$ cat config.mk
export PLATFORM = ihp-sg13g2
export DESIGN_NAME = axil_default_slave_err
export DESIGN_NICKNAME = d
export VERILOG_FILES = /design/src/rtl/axil_default_slave_err.sv
export SDC_FILE = /design/constraint.sdc
export NUM_CORES = 1
export LEC_CHECK = 0
export ABC_AREA = 1
export BUFFER_PORTS_ARGS = -buffer_cell sg13g2_buf_1
export CORE_MARGIN = 20
export CORE_UTILIZATION = 53
export DETAILED_ROUTE_END_ITERATION = 6
export PLACE_DENSITY = 0.9
export SLEW_MARGIN = 20
export SYNTH_ARGS = -nofsm -noshare
export SYNTH_HDL_FRONTEND = slang
export SYNTH_SLANG_ARGS = --single-unit
export TNS_END_PERCENT = 1
$ cat constraint.sdc
create_clock -name aclk -period 2.5 [get_ports aclk]
set_input_delay 0.375 -clock aclk [delete_from_list [all_inputs] [get_ports aclk]]
set_output_delay 0.375 -clock aclk [all_outputs]
set_load 0.01 [all_outputs]
$ cat src/rtl/axil_default_slave_err.sv
// ============================================================================
//  Module  : axil_default_slave_err
//  Brief   : AXI-Lite default slave answering unmapped reads/writes with an
//            error response; keeps saturating error counters and last bad address.
//  Revision: 1.0 - initial release
// ============================================================================
`default_nettype none

module axil_default_slave_err #(
    parameter int                        AXI_DATA_WIDTH  = 32,
    parameter int                        AXI_ADDR_WIDTH  = 32,
    parameter logic [1:0]                ERR_RESP        = 2'b11,
    parameter logic [AXI_DATA_WIDTH-1:0] RD_DATA_PATTERN = 'hDEADBEEF,
    parameter int                        CNT_WIDTH       = 16
) (
    input  logic                        aclk,
    input  logic                        aresetn,
    input  logic                        slv_invalid_wr,
    input  logic                        slv_invalid_rd,
    input  logic [AXI_ADDR_WIDTH-1:0]   s_axil_awaddr,
    input  logic                        s_axil_awvalid,
    output logic                        s_axil_awready,
    input  logic [AXI_DATA_WIDTH-1:0]   s_axil_wdata,
    input  logic [AXI_DATA_WIDTH/8-1:0] s_axil_wstrb,
    input  logic                        s_axil_wvalid,
    output logic                        s_axil_wready,
    output logic [1:0]                  s_axil_bresp,
    output logic                        s_axil_bvalid,
    input  logic                        s_axil_bready,
    input  logic [AXI_ADDR_WIDTH-1:0]   s_axil_araddr,
    input  logic                        s_axil_arvalid,
    output logic                        s_axil_arready,
    output logic [AXI_DATA_WIDTH-1:0]   s_axil_rdata,
    output logic [1:0]                  s_axil_rresp,
    output logic                        s_axil_rvalid,
    input  logic                        s_axil_rready,
    input  logic                        cnt_clr,
    output logic [CNT_WIDTH-1:0]        err_wr_cnt,
    output logic [CNT_WIDTH-1:0]        err_rd_cnt,
    output logic [AXI_ADDR_WIDTH-1:0]   err_last_addr,
    output logic                        err_last_is_wr
);

    typedef enum logic [1:0] {W_IDLE = 2'd0, W_ACPT = 2'd1, W_RESP = 2'd2} wr_state_t;
    typedef enum logic [1:0] {R_IDLE = 2'd0, R_ACPT = 2'd1, R_RESP = 2'd2} rd_state_t;

    wr_state_t                 wr_state_q, wr_state_d;
    rd_state_t                 rd_state_q, rd_state_d;
    logic                      awready_q, awready_d, wready_q, wready_d;
    logic                      bvalid_q, bvalid_d, aw_done_q, aw_done_d, w_done_q, w_done_d;
    logic [1:0]                bresp_q, bresp_d, rresp_q, rresp_d;
    logic                      arready_q, arready_d, rvalid_q, rvalid_d;
    logic [AXI_DATA_WIDTH-1:0] rdata_q, rdata_d;
    logic [CNT_WIDTH-1:0]      wr_cnt_q, rd_cnt_q;
    logic [AXI_ADDR_WIDTH-1:0] last_addr_q;
    logic                      last_is_wr_q;

    // Write payload is sunk without being looked at.
    logic w_unused;
    assign w_unused = ^{s_axil_wdata, s_axil_wstrb};

    logic w_aw_hs, w_w_hs, w_b_hs, w_ar_hs, w_r_hs;
    assign w_aw_hs = s_axil_awvalid & awready_q;
    assign w_w_hs  = s_axil_wvalid  & wready_q;
    assign w_b_hs  = bvalid_q & s_axil_bready;
    assign w_ar_hs = s_axil_arvalid & arready_q;
    assign w_r_hs  = rvalid_q & s_axil_rready;

    always_comb begin
        wr_state_d = wr_state_q;
        awready_d  = awready_q;
        wready_d   = wready_q;
        bvalid_d   = bvalid_q;
        bresp_d    = bresp_q;
        aw_done_d  = aw_done_q;
        w_done_d   = w_done_q;
        case (wr_state_q)
            W_IDLE: begin
                if (slv_invalid_wr) begin
                    wr_state_d = W_ACPT;
                    awready_d  = 1'b1;
                    wready_d   = 1'b1;
                end
            end
            W_ACPT: begin
                if (w_aw_hs) begin
                    awready_d = 1'b0;
                    aw_done_d = 1'b1;
                end
                if (w_w_hs) begin
                    wready_d = 1'b0;
                    w_done_d = 1'b1;
                end
                // Handshakes landing this cycle count towards completion.
                if ((aw_done_q | w_aw_hs) && (w_done_q | w_w_hs)) begin
                    wr_state_d = W_RESP;
                    bvalid_d   = 1'b1;
                    bresp_d    = ERR_RESP;
                end
            end
            W_RESP: begin
                if (w_b_hs) begin
                    wr_state_d = W_IDLE;
                    bvalid_d   = 1'b0;
                    bresp_d    = 2'b00;
                    aw_done_d  = 1'b0;
                    w_done_d   = 1'b0;
                end
            end
            default: wr_state_d = W_IDLE;
        endcase
    end

    always_comb begin
        rd_state_d = rd_state_q;
        arready_d  = arready_q;
        rvalid_d   = rvalid_q;
        rresp_d    = rresp_q;
        rdata_d    = rdata_q;
        case (rd_state_q)
            R_IDLE: begin
                if (slv_invalid_rd) begin
                    rd_state_d = R_ACPT;
                    arready_d  = 1'b1;
                end
            end
            R_ACPT: begin
                if (w_ar_hs) begin
                    rd_state_d = R_RESP;
                    arready_d  = 1'b0;
                    rvalid_d   = 1'b1;
                    rresp_d    = ERR_RESP;
                    rdata_d    = RD_DATA_PATTERN;
                end
            end
            R_RESP: begin
                if (w_r_hs) begin
                    rd_state_d = R_IDLE;
                    rvalid_d   = 1'b0;
                    rresp_d    = 2'b00;
                    rdata_d    = '0;
                end
            end
            default: rd_state_d = R_IDLE;
        endcase
    end

    always_ff @(posedge aclk) begin
        if (!aresetn) begin
            wr_state_q   <= W_IDLE;
            rd_state_q   <= R_IDLE;
            awready_q    <= 1'b0;
            wready_q     <= 1'b0;
            bvalid_q     <= 1'b0;
            bresp_q      <= 2'b00;
            aw_done_q    <= 1'b0;
            w_done_q     <= 1'b0;
            arready_q    <= 1'b0;
            rvalid_q     <= 1'b0;
            rresp_q      <= 2'b00;
            rdata_q      <= '0;
            wr_cnt_q     <= '0;
            rd_cnt_q     <= '0;
            last_addr_q  <= '0;
            last_is_wr_q <= 1'b0;
        end else begin
            wr_state_q <= wr_state_d;
            rd_state_q <= rd_state_d;
            awready_q  <= awready_d;
            wready_q   <= wready_d;
            bvalid_q   <= bvalid_d;
            bresp_q    <= bresp_d;
            aw_done_q  <= aw_done_d;
            w_done_q   <= w_done_d;
            arready_q  <= arready_d;
            rvalid_q   <= rvalid_d;
            rresp_q    <= rresp_d;
            rdata_q    <= rdata_d;
            // Clear takes priority over a coincident completion.
            if (cnt_clr) begin
                wr_cnt_q <= '0;
                rd_cnt_q <= '0;
            end else begin
                if (w_b_hs && (wr_cnt_q != '1)) wr_cnt_q <= wr_cnt_q + 1'b1;
                if (w_r_hs && (rd_cnt_q != '1)) rd_cnt_q <= rd_cnt_q + 1'b1;
            end
            if (w_aw_hs) begin
                last_addr_q  <= s_axil_awaddr;
                last_is_wr_q <= 1'b1;
            end else if (w_ar_hs) begin
                last_addr_q  <= s_axil_araddr;
                last_is_wr_q <= 1'b0;
            end
        end
    end

    assign s_axil_awready = awready_q;
    assign s_axil_wready  = wready_q;
    assign s_axil_bvalid  = bvalid_q;
    assign s_axil_bresp   = bresp_q;
    assign s_axil_arready = arready_q;
    assign s_axil_rvalid  = rvalid_q;
    assign s_axil_rresp   = rresp_q;
    assign s_axil_rdata   = rdata_q;
    assign err_wr_cnt     = wr_cnt_q;
    assign err_rd_cnt     = rd_cnt_q;
    assign err_last_addr  = last_addr_q;
    assign err_last_is_wr = last_is_wr_q;

endmodule

`default_nettype wire

Yosys cells after proc, flatten, opt, wreduce, memory -nomap -nowiden. Cells that the tools add are included. Widths: inputs -> output; s select.

Flip-flop bits (word level): 112. Input bits: 110.

Reductions and logical operators: 20. Bitwise gates (word level): 8. Add/sub/neg operators: 2. Equality and inequality tests: 14. Mux-type cells: 36.

Operator list (count): $mux 32 (4); $pmux 32 s2 (1); $add 16x1->16 const B (2); $ne 16x16->1 const B (2); $reduce_and 3->1 (9); $mux 2 (8); $ne 2x2->1 const B (8); $pmux 1 s2 (7); $mux 1 (12); $pmux 2 s3 (2); $reduce_bool 2->1 (5); $pmux 2 s2 (2); $and 1x1->1 (5); $eq 2x1->1 const B (2); $eq 2x2->1 const B (2); $logic_not 2->1 (2); $logic_and 1x1->1 (3); $or 1x1->1 (2); $reduce_or 2->1 (1); $not 1->1 (1).

Longest topological paths before layout. Gate-level depths: netlist of the first run.

Depth in word-level cells: 5. Depth in mapped cells: 14.

Worst setup path after synthesis of the first run. OpenSTA, ideal clock, no wires.

Kind: register to register. Start: reg rd_cnt_q[1] (netlist: err_rd_cnt[1]). End: reg rd_cnt_q[4] (netlist: err_rd_cnt[4]). Slack: 999 ps. Cell stages (with the launch flop): 13. Path buffers: 2. Data arrival time: 1380 ps. Cell sequence: dfrbpq_1 -> nand2_2 -> nor3_2 -> nand4_1 -> nor3_2 -> nand3_1 -> nor3_2 -> nand3_1 -> buf_4 -> buf_16 -> nand2_2 -> nand2_2 -> a21oi_2.

Cells in the longest elaborated chain, start to end: 2.

RTL lines: start: declaration (RTL line 54) `logic [CNT_WIDTH-1:0] wr_cnt_q, rd_cnt_q;`; start signal: assignment (RTL line 185) `if (w_r_hs && (rd_cnt_q != '1)) rd_cnt_q <= rd_cnt_q + 1'b1;`; parallel branches: the longest is 2 deep, another holds $add 16x1->16.

Several ways; the timed one is not identified. A chain may end at the register's enable or synchronous reset.

Worst setup path in the final report of the first run.
Start: reg rd_cnt_q[1] (netlist: err_rd_cnt[1]). End: reg rd_cnt_q[3] (netlist: err_rd_cnt[3]).

The elaborated chain is that of the path after synthesis.

==> results of run 1 <==
-- synth_stat cells (5+ instances only) --
cell and instances:
nand3_1 52, o21ai_1 6, buf_4 5, nor3_1 10, nand2_1 83, xnor2_1 6, inv_1 24, a21oi_1 66
dfrbpq_1 76, buf_1 55, inv_2 5, nor2b_1 6, nand2_2 10, nand2b_1 67, nor2_1 33
-- power by group through the flow --
stage          clock, mW  sequential, mW  combinational (mW)
3_3_place_gp           0            1.75               0.243
2_1_floorplan          0            1.76               0.150
3_5_place_dp           0            1.75               0.251
4_1_cts            0.817            1.73               0.252
5_1_grt            0.870            1.74               0.286
6_report           0.798            1.73               0.254
-- metrics by stage --
stage / total power, mW / util / instances / worst slack [ns]
3_3_place_gp: 1.99 / 0.657 / 757 / 0.700
4_1_cts: 2.80 / 0.686 / 778 / 0.521
3_5_place_dp: 2.00 / 0.657 / 757 / 0.537
2_1_floorplan: 1.91 / - / 611 / 0.999
6_report: 2.79 / 0.686 / 778 / 0.505
5_1_grt: 2.89 / 0.686 / 778 / 0.309
-- worst reg2reg max path, stage by stage (launching register included) --
cell and delay, ns:
dfrbpq_1 0.20, nand2_2 0.08, nor3_2 0.10, nand4_1 0.29
nor3_2 0.23, nand3_1 0.20, nor3_2 0.12, nand3_1 0.21
buf_1 0.20, nand2_1 0.09, nand2_1 0.06, a21oi_1 0.08
-- metal layers --
| metal | track usage | share of wire | vias up |
|---|---|---|---|
| Metal2 | 0.266 | 0.60 | 1780 |
| Metal3 | 0.120 | 0.37 | 96 |
| Metal4 | 0 | 0.025 | 0 |
| Metal1 | - | - | 2143 |
| Metal5 | 0 | 0 | - |
-- how the worst max path moves through the flow --
stage	from	end
5_1_grt	err_rd_cnt[1]	err_rd_cnt[3]
3_5_place_dp	err_rd_cnt[1]	err_rd_cnt[3]
3_3_place_gp	err_rd_cnt[1]	err_rd_cnt[3]
2_1_floorplan	err_rd_cnt[1]	err_rd_cnt[4]
6_report	err_rd_cnt[1]	err_rd_cnt[3]
4_1_cts	err_rd_cnt[1]	err_rd_cnt[3]
-- final cells by class --
class | count | share of cell area
flip-flops and latches | 76 | 0.387
multi-input cells | 360 | 0.332
repair buffers | 208 | 0.157
tie cells | 84 | 0.0634
clock buffers | 17 | 0.0408
inverters | 29 | 0.0174
clock inverters | 4 | 0.00227
-- state kept, by name (all words and copies together) (netlist names) --
name,flops
err_last_addr,32
err_rd_cnt,16
err_wr_cnt,16
rd_state_q,2
wr_state_q,2
aw_done_q,1
err_last_is_wr,1
s_axil_arready,1
s_axil_awready,1
s_axil_bresp,1
s_axil_rresp,1
s_axil_wready,1
w_done_q,1
-- cell families after synthesis --
group                  after synthesis
AND/OR/NAND/NOR                    277
AO/OA/AOI/OAI                       77
buffers and inverters               91
other                                2
flip-flops                          76
XOR/XNOR                             6
-- layout by cell type (no fill, tap or decap), drive strengths merged --
cell	Yosys	layout
buf	62	225
nor2	36	36
nand2b	67	67
o21ai	6	6
dfrbpq	76	76
nor3	13	13
tiehi	1	76
and2	1	1
tielo	1	8
a221oi	1	1
xnor2	6	6
nand3	52	52
inv	29	33
nor2b	10	10
a21oi	70	70
nand4	3	3
nand3b	2	2
nand2	93	93
==> qor.csv, run 1 <==
stage,metric,value,unit
outcome,status,finished with violations,
outcome,violations,fanout limit,
die,rows,31,
drt,vias,4019,
worst_hold_path,hold_depth,3,
worst_setup_path,max_stage_delay,0.29,ns
yosys,synth_xor_area_frac,0.0114,
worst_hold_path,hold_end,s_axil_arready,
sta,period_minus_slack,1.99,ns
final_layout,syn2layout_area_growth,26.1,%
sta,period_share,0.798,
yosys,yosysTopAreaCellShare,0.489,
yosys,yosys.area.top_type,dfrbpq_1,
sta,clock_skew,0.00334,ns
worst_setup_path,crit_chain,"nand2_2, nor3_2, nand4_1, nor3_2, nand3_1, nor3_2, nand3_1, buf_1, nand2_1, nand2_1, a21oi_1",
power_and_ir_drop,ir_drop,7150,uV
worst_setup_path,worst_setup_path_end_kind,register,
clock_network,clkSinkCount,76,
power_and_ir_drop,p_seq_frac,0.622,
drt,drt-wirelength-per-cell,22.0,um
final_layout,final_area,0.00961,mm2
final_layout,diodes,0,
place,place_area,0.00920,mm2
global_routing,grt_pass1_wl,27000,um
clock_network,path_clk_slew,0.03,ns
sta,rsz0062_at_grt,no,
worst_setup_path,cpMaxStageDelayCell,nand4_1,
yosys,synth_compound_area_frac,0.0953,
worst_setup_path,crit_fanout,6,
yosys,synth_warnings,1,
power_and_ir_drop,p_per_area,290,mW/mm2
clock_network,max-clock-path-buffers,2,
worst_hold_path,min_from,slv_invalid_rd,
clock_network,cts_buffers,17,
power_and_ir_drop,combPwrFrac,0.091,
drt,routed-wl-metal4,425,um
yosys,yosys_most_used_dff,dfrbpq_1,
place,hpwl,14500,um
global_routing,grt_usage,0.0918,
die,ios,216,
drt,drtIter0Drc,211,
clock_network,ctsHtreeMaxLevel,4,
worst_setup_path,cp.depth,11,
sta,fmax,0.501,GHz
worst_setup_path,critPathBufInv,1,
yosys,synth-seq-cells,76,
yosys,yosys.area_share.simple,0.312,
worst_setup_path,path_class,register to register,
worst_setup_path,crit_path_frequent_cell,nor3_2,
final_layout,final_layout_size_suffix_gt1_frac,0.0591,
clock_network,root_buffer,buf_4,
die,die_x,160,um
sta,max_slew_margin,0.880,
yosys,ys_seq_area_frac,0.489,
worst_setup_path,critPathLaunchType,register,
drt,ant_nets,0,
flow_run,max_cap_viol_count,0,
final_layout,fin_nets,886,
power_and_ir_drop,p_sw_frac,0.175,
power_and_ir_drop,p_int,2.30,mW
place,port_buffers,171,
global_routing,overflow,0,
worst_setup_path,rr_endpoint,err_rd_cnt[3],
clock_network,cts_tree,built,
clock_network,clk_latency,0.32,ns
sta,setup_viol,0,
worst_setup_path,cp_top_family,simple AND/OR/NAND/NOR gates,
worst_hold_path,worstHoldPathType,input pin to register,
die,nWellTaps,0,
worst_setup_path,r2r_start,err_rd_cnt[1],
yosys,synthMuxAreaShare,0,
sta,setup_tns,0,ns
die,fp.dieH,160,um
global_routing,grt_pass1_vias,3964,
power_and_ir_drop,clkPwrFrac,0.287,
sta,tightest_slew,0.301,ns
clock_network,ctsHoldBuffers,0,
die,dieArea,0.0256,mm2
yosys,syn_avg_cell_area,14.4,um2
drt,wirelength,17100,um
die,start_util,0.544,
die,core,0.0140,mm2
yosys,synthCells,529,
sta,hold_violations,0,
yosys,yosys.cell_types.count,27,
power_and_ir_drop,power_switching,0.486,mW
final_layout,final.fill_count,735,
power_and_ir_drop,leakage,311,nW
final_layout,multi_input_area,0.00319,mm2
drt,wl_metal2,10300,um
yosys,synth_area_leaders,"dfrbpq_1 49%, nand2b_1 8.0%, nand2_1 7.9%, a21oi_1 7.9%, nand3_1 6.2%",
drt,wl_metal3,6380,um
yosys,syn-cell-area,0.00762,mm2
drt,route.detailed.drc,0,
worst_setup_path,rrSetupSlack,0.51,ns
place,gp_congestion,0.594,
global_routing,grt_max_degree,17,
sta,report.final.slew_viol_count,0,
worst_setup_path,crit_arrival,2.19,ns
clock_network,cts_setup_buffers,0,
drt,vias_per_cell,5.17,
yosys,synth_comb_area_leader,simple AND/OR/NAND/NOR gates,
global_routing,antenna_found_initial,0,
final_layout,seq_area,0.00372,mm2
drt,drt_first_pass_iters,4,
sta,drv_fanout,1,
worst_setup_path,r2r_cells,11,
clock_network,ctsResizeCount,0,
worst_setup_path,worstPathRequired,2.69,ns
sta,holdWs,0.259,ns
No activity file was read; power rests on OpenSTA's default activity.
==> inputs of run 2 (changes only) <==
- CORE_UTILIZATION: 53 -> 44
- PLACE_DENSITY: 0.9 -> 0.79
- clock period: 2.5 -> 1.8 ns (I/O delays scaled with it)
==> qor.csv, run 2 (synthesis gave the netlist of run 1 again) <==
stage,metric,value,unit,change
power_and_ir_drop,ir_drop,7000,uV,was 7150 uV
sta,hold_violations,0,,unchanged
power_and_ir_drop,leakage,473,nW,was 311 nW
power_and_ir_drop,clkPwrFrac,0.289,,was 0.287
sta,drv_fanout,1,,unchanged
drt,drtIter0Drc,100,,was 211
power_and_ir_drop,p_seq_frac,0.618,,was 0.622
power_and_ir_drop,p_sw_frac,0.178,,was 0.175
final_layout,largest_reg_flops,32,,unchanged
final_layout,syn2layout_area_growth,27.7,%,was 26.1%
final_layout,seq_area,0.00372,mm2,unchanged
drt,ant_nets,0,,unchanged
final_layout,multi_input_area,0.00319,mm2,unchanged
global_routing,antenna_found_initial,0,,unchanged
sta,fmax,0.606,GHz,was 0.501 GHz
worst_setup_path,critPathBufInv,1,,unchanged
clock_network,cts_tree,built,,unchanged
place,hpwl,14500,um,about the same
global_routing,grt_usage,0.0802,,was 0.0918
sta,period_share,0.916,,was 0.798
final_layout,diodes,0,,unchanged
clock_network,clkSinkCount,76,,unchanged
power_and_ir_drop,p_per_area,400,mW/mm2,was 290 mW/mm2
final_layout,mostFrequentLayoutCell,buf_1,,unchanged
worst_setup_path,crit_fanout,8,,was 6
die,core,0.0168,mm2,was 0.0140 mm2
die,nWellTaps,0,,unchanged
final_layout,final_layout_size_suffix_gt1_frac,0.0684,,was 0.0591
die,die_x,172,um,was 160 um
sta,report.final.slew_viol_count,0,,unchanged
worst_setup_path,crit_arrival,1.85,ns,was 2.19 ns
outcome,status,finished with violations,,unchanged
power_and_ir_drop,power_switching,0.692,mW,was 0.486 mW
worst_setup_path,crit_start,err_wr_cnt[0],,was err_rd_cnt[1]
sta,tightest_slew,0.220,ns,was 0.301 ns
worst_setup_path,worst_setup_path_end_kind,register,,unchanged
sta,clock_skew,0.00505,ns,was 0.00334 ns
worst_setup_path,cp-endpoint,err_wr_cnt[3],,was err_rd_cnt[3]
worst_setup_path,path_class,register to register,,unchanged
place,gp_congestion,0.514,,was 0.594
worst_setup_path,cpMaxStageDelayCell,dfrbpq_1,,was nand4_1
worst_setup_path,r2r_start,err_wr_cnt[0],,was err_rd_cnt[1]
worst_hold_path,worstHoldPathType,input pin to register,,unchanged
die,ios,216,,unchanged
die,dieArea,0.0294,mm2,was 0.0256 mm2
die,start_util,0.452,,was 0.544
final_layout,fin_util,0.578,,was 0.686
place,port_buffers,171,,unchanged
worst_setup_path,rr_endpoint,err_wr_cnt[3],,was err_rd_cnt[3]
flow_run,max_cap_viol_count,0,,unchanged
sta,setup_viol,0,,unchanged
clock_network,cts_buffers,17,,unchanged
sta,period_minus_slack,1.65,ns,was 1.99 ns
global_routing,grt_pass1_vias,3998,,was 3964
worst_setup_path,rrSetupSlack,0.15,ns,was 0.51 ns
clock_network,ctsHtreeMaxLevel,4,,unchanged
clock_network,clk_latency,0.33,ns,was 0.32 ns
drt,wirelength,17200,um,was 17100 um
outcome,violations,fanout limit,,unchanged
global_routing,grt_max_degree,17,,unchanged
die,rows,34,,was 31
power_and_ir_drop,combPwrFrac,0.093,,was 0.091
final_layout,final_cell_mix,"212 x buf_1, 83 x nand2_1, 76 x dfrbpq_1, 76 x tiehi, 67 x nand2b_1",,"was 208 x buf_1, 83 x nand2_1, 76 x dfrbpq_1, 76 x tiehi, 67 x nand2b_1"
drt,drt_first_pass_iters,4,,unchanged
worst_setup_path,worstPathRequired,2.00,ns,was 2.69 ns
clock_network,path_clk_slew,0.04,ns,was 0.03 ns
clock_network,root_buffer,buf_4,,unchanged
global_routing,grt_pass1_wl,26700,um,was 27000 um
clock_network,ctsHoldBuffers,0,,unchanged
sta,setup_tns,0,ns,unchanged
clock_network,max-clock-path-buffers,2,,unchanged
drt,route.detailed.drc,0,,unchanged
drt,vias,3939,,was 4019
die,fp.dieH,172,um,was 160 um
worst_setup_path,max_stage_delay,0.22,ns,was 0.29 ns
drt,drt-wirelength-per-cell,21.7,um,was 22.0 um
global_routing,overflow,0,,unchanged
worst_setup_path,r2r_cells,13,,was 11
worst_setup_path,cp.depth,13,,was 11
worst_setup_path,crit_chain,"nand2_2, nor2_2, nand4_1, nor2b_2, nand2_2, nor2_2, nand3_1, nor2b_2, nand3_1, buf_2, nand2_1, nor2b_1, nor3_1",,"was nand2_2, nor3_2, nand4_1, nor3_2, nand3_1, nor3_2, nand3_1, buf_1, nand2_1, nand2_1, a21oi_1"
worst_setup_path,critPathLaunchType,register,,unchanged
worst_setup_path,cp_top_family,simple AND/OR/NAND/NOR gates,,unchanged
final_layout,fin_nets,898,,was 886
power_and_ir_drop,p_int,3.20,mW,was 2.30 mW
final_layout,final.fill_count,980,,was 735
drt,vias_per_cell,4.99,,was 5.17
worst_hold_path,hold_depth,3,,unchanged
sta,max_slew_margin,0.912,,was 0.880
-- run 2: cell types whose count changed in the layout (fill, tap and decap cells not counted) --
cell   change
buf_1      +4
buf_2      +6
buf_4      +1
buf_8      +1
-- run 2: per-stage QoR --
stage | total power, mW | cells | area, um2 | hold slack (ns) | setup slack (ns)
2_1_floorplan | 2.65 | 611 | 8210 | 0.278 | 0.299
3_3_place_gp | 2.78 | 765 | 9290 | 0.284 | 0.164
3_5_place_dp | 2.79 | 765 | 9290 | 0.294 | 0.0813
4_1_cts | 3.93 | 786 | 9700 | 0.146 | 0.0686
5_1_grt | 4.04 | 790 | 9730 | 0.149 | -0.0122
6_report | 3.89 | 790 | 9730 | 0.159 | 0.151
-- run 2: routing by layer --
layer	vias up	wire length, um	part of all wire	GRT usage
Metal4	0	271	0.016	0
Metal3	61	6530	0.38	0.107
Metal5	-	0	0	0
Metal1	2173	-	-	-
Metal2	1705	10400	0.60	0.228
-- run 2: cell type report --
type / count / share of cell area
Clock inverter: 4 / 0.00224
Inverter: 29 / 0.0172
Tie cell: 84 / 0.0626
Clock buffer: 17 / 0.0403
Timing Repair Buffer: 220 / 0.168
Sequential cell: 76 / 0.383
Multi-Input combinational cell: 360 / 0.328
-- run 2: worst min path at each step --
stage	startpoint	end	slack, ns
6_report	slv_invalid_rd	rd_state_q[0]	0.16
5_1_grt	slv_invalid_rd	rd_state_q[0]	0.15
2_1_floorplan	w_done_q	w_done_q	0.28
4_1_cts	slv_invalid_rd	rd_state_q[0]	0.15
3_3_place_gp	err_wr_cnt[5]	err_wr_cnt[5]	0.28
3_5_place_dp	err_last_addr[7]	err_last_addr[7]	0.29
-- run 2: worst register-to-register path, delay by kind of cell (launching register included) --
family | cells | stage delay (ns)
buf+inv | 1 | 0.17
flops | 1 | 0.22
simple gates | 12 | 1.15
-- run 2: repair_timing --
item / CTS / global route
setup buffers: 0 / 4
gates resized for setup: 0 / 2
setup endpoints to repair: 0 / 11
-- run 2: power by group through the flow --
stage          registers (mW)  logic (mW)  clock network [mW]
2_1_floorplan            2.44       0.208                   0
3_3_place_gp             2.43       0.350                   0
3_5_place_dp             2.43       0.360                   0
4_1_cts                  2.41       0.361                1.16
5_1_grt                  2.41       0.407                1.23
6_report                 2.41       0.361                1.13
==> inputs of run 3 (changes only) <==
- CORE_ASPECT_RATIO: default -> 1.2
- CORE_MARGIN: 20 -> default
- CTS_CLUSTER_SIZE: default -> 7
==> qor.csv, run 3 (synthesis gave the netlist of run 1 again) <==
stage,metric,value,unit,change
final_layout,final.fill_count,948,,was 980
die,nWellTaps,0,,unchanged
place,port_buffers,171,,unchanged
worst_setup_path,worst_setup_path_end_kind,register,,unchanged
sta,tightest_slew,0.201,ns,was 0.220 ns
drt,drtIter0Drc,198,,was 100
sta,setup_viol,0,,unchanged
place,dpl.cell_count,766,,was 765
clock_network,max-clock-path-buffers,2,,unchanged
sta,max_slew_margin,0.920,,was 0.912
clock_network,cts_tree,built,,unchanged
drt,vias,3974,,was 3939
sta,layout_setup_ws,0.138,ns,was 0.151 ns
worst_setup_path,crit_fanout,7,,was 8
worst_setup_path,cpMaxStageDelayCell,dfrbpq_2,,was dfrbpq_1
worst_setup_path,crit_chain,"nand2_2, nor2_2, nand4_1, nor2b_2, nand2_2, nor2_2, nand3_1, nor2b_2, nand3_1, buf_2, buf_1, nand2_1, nor2_1, nor3_1",,"was nand2_2, nor2_2, nand4_1, nor2b_2, nand2_2, nor2_2, nand3_1, nor2b_2, nand3_1, buf_2, nand2_1, nor2b_1, nor3_1"
drt,wl_metal2,10200,um,was 10400 um
drt,routed-wl-metal4,517,um,was 271 um
global_routing,antenna_found_initial,0,,unchanged
drt,route.detailed.drc,0,,unchanged
drt,drt_first_pass_iters,4,,unchanged
global_routing,grt_pass1_wl,25800,um,was 26700 um
worst_setup_path,rrSetupSlack,0.14,ns,was 0.15 ns
die,dieArea,0.0278,mm2,was 0.0294 mm2
clock_network,clk_latency,0.29,ns,was 0.33 ns
global_routing,grt_usage,0.0815,,was 0.0802
final_layout,fin_nets,904,,was 898
worst_setup_path,cp-endpoint,err_wr_cnt[8],,was err_wr_cnt[3]
sta,holdWs,0.182,ns,was 0.159 ns
worst_setup_path,crit_arrival,1.81,ns,was 1.85 ns
clock_network,ctsHtreeMaxLevel,4,,unchanged
worst_setup_path,crit_start,err_wr_cnt[0],,unchanged
sta,clock_skew,0.00244,ns,was 0.00505 ns
drt,top_layer,Metal4,,unchanged
worst_setup_path,r2r_start,err_wr_cnt[0],,unchanged
worst_setup_path,path_class,register to register,,unchanged
worst_setup_path,r2r_cells,14,,was 13
sta,drv_fanout,1,,unchanged
final_layout,diodes,0,,unchanged
clock_network,clkSinkCount,76,,unchanged
die,start_util,0.456,,was 0.452
place,gp_congestion,0.515,,was 0.514
final_layout,final_layout_size_suffix_gt1_frac,0.0653,,was 0.0684
flow_run,max_cap_viol_count,0,,unchanged
drt,drt-wirelength-per-cell,21.5,um,was 21.7 um
power_and_ir_drop,ir_drop,19200,uV,was 7000 uV
place,hpwl,14200,um,was 14500 um
global_routing,grt_max_degree,17,,unchanged
clock_network,root_buffer,buf_8,,was buf_4
clock_network,cts_buffers,17,,unchanged
outcome,violations,fanout limit,,unchanged
sta,period_share,0.923,,was 0.916
clock_network,path_clk_slew,0.03,ns,was 0.04 ns
worst_setup_path,worstPathRequired,1.95,ns,was 2.00 ns
drt,ant_nets,0,,unchanged
final_layout,largest_reg_flops,32,,unchanged
final_layout,final_cells,796,,was 790
outcome,status,finished with violations,,unchanged
drt,wirelength,17100,um,was 17200 um
global_routing,grt_pass1_vias,3881,,was 3998
power_and_ir_drop,finalPower,4.64,mW,was 3.89 mW
die,rows,37,,was 34
die,ios,216,,unchanged
worst_setup_path,max_stage_delay,0.20,ns,was 0.22 ns
global_routing,overflow,0,,unchanged
place,pre_cts_ws,0.0630,ns,was 0.0813 ns
power_and_ir_drop,p_per_area,459,mW/mm2,was 400 mW/mm2
sta,report.final.slew_viol_count,0,,unchanged
worst_setup_path,rr_endpoint,err_wr_cnt[8],,was err_wr_cnt[3]
clock_network,ctsHoldBuffers,0,,unchanged
worst_hold_path,worstHoldPathType,input pin to register,,unchanged
worst_setup_path,critPathLaunchType,register,,unchanged
drt,vias_per_cell,4.99,,about the same
sta,period_minus_slack,1.66,ns,was 1.65 ns
sta,fmax,0.602,GHz,was 0.606 GHz
final_layout,fin_util,0.605,,was 0.578
drt,wl_metal3,6400,um,was 6530 um
final_layout,final_cell_mix,"223 x buf_1, 83 x nand2_1, 76 x tiehi",,"was 212 x buf_1, 83 x nand2_1, 76 x dfrbpq_1, 76 x tiehi, 67 x nand2b_1"
final_layout,mostFrequentLayoutCell,buf_1,,unchanged
final_layout,syn2layout_area_growth,32.7,%,was 27.7%
power_and_ir_drop,leakage,454,nW,was 473 nW
sta,hold_violations,0,,unchanged
die,core,0.0167,mm2,was 0.0168 mm2
die,die_x,155,um,was 172 um
die,fp.dieH,179,um,was 172 um
run 3: cell types whose count changed in the layout (fill, tap and decap cells not counted), sizes merged:
| cell | delta |
|---|---|
| buf | +6 |
run 3: layout make-up:
cell class / count / area [um2] / area share
Clock buffer: 17 / 749 / 0.0741
Sequential cell: 76 / 3730 / 0.369
Inverter: 29 / 167 / 0.0165
Clock inverter: 4 / 21.8 / 0.00215
Timing Repair Buffer: 226 / 1650 / 0.163
Multi-Input combinational cell: 360 / 3190 / 0.316
Tie cell: 84 / 610 / 0.0603
run 3: worst min-delay path by stage:
stage | startpoint | to | slack, ns | cells past startpoint
floorplan | w_done_q | w_done_q | 0.28 | 2
global placement | err_wr_cnt[5] | err_wr_cnt[5] | 0.29 | 2
detailed placement | err_wr_cnt[6] | err_wr_cnt[6] | 0.29 | 2
CTS | slv_invalid_rd | s_axil_arready | 0.17 | 3
global route | slv_invalid_rd | s_axil_arready | 0.17 | 3
finish | slv_invalid_rd | s_axil_arready | 0.18 | 3
run 3: metrics by stage:
stage / TNS [ns] / area (um2)
after detailed placement: 0 / 9260
after floorplan: 0 / 8210
after global routing: -0.0429 / 10100
after CTS: 0 / 10000
final: 0 / 10100
after global placement: 0 / 9260
run 3: critical path, delay by kind of cell, from the launching register on:
family,cells,cell delay (ns)
buffers and inverters,2,0.22
AND/OR/NAND/NOR,12,1.11
flip-flops,1,0.20
run 3: repair_timing:
action                     4_1_cts  5_1_grt
setup endpoints to repair        0       13
gates resized for setup          0        6
setup buffers                    0        9
run 3: per-layer routing:
layer   vias to the layer above  GRT usage
Metal1                     2180          -
Metal2                     1695      0.234
Metal3                       99      0.107
Metal4                        0          0
Metal5                        -          0
run 3: report_power, final:
group | total (mW) | internal (mW) | switching (mW)
combinational | 0.357 | 0.140 | 0.216
sequential | 2.41 | 2.39 | 0.0265
clock | 1.87 | 1.33 | 0.536
total | 4.64 | 3.86 | 0.779
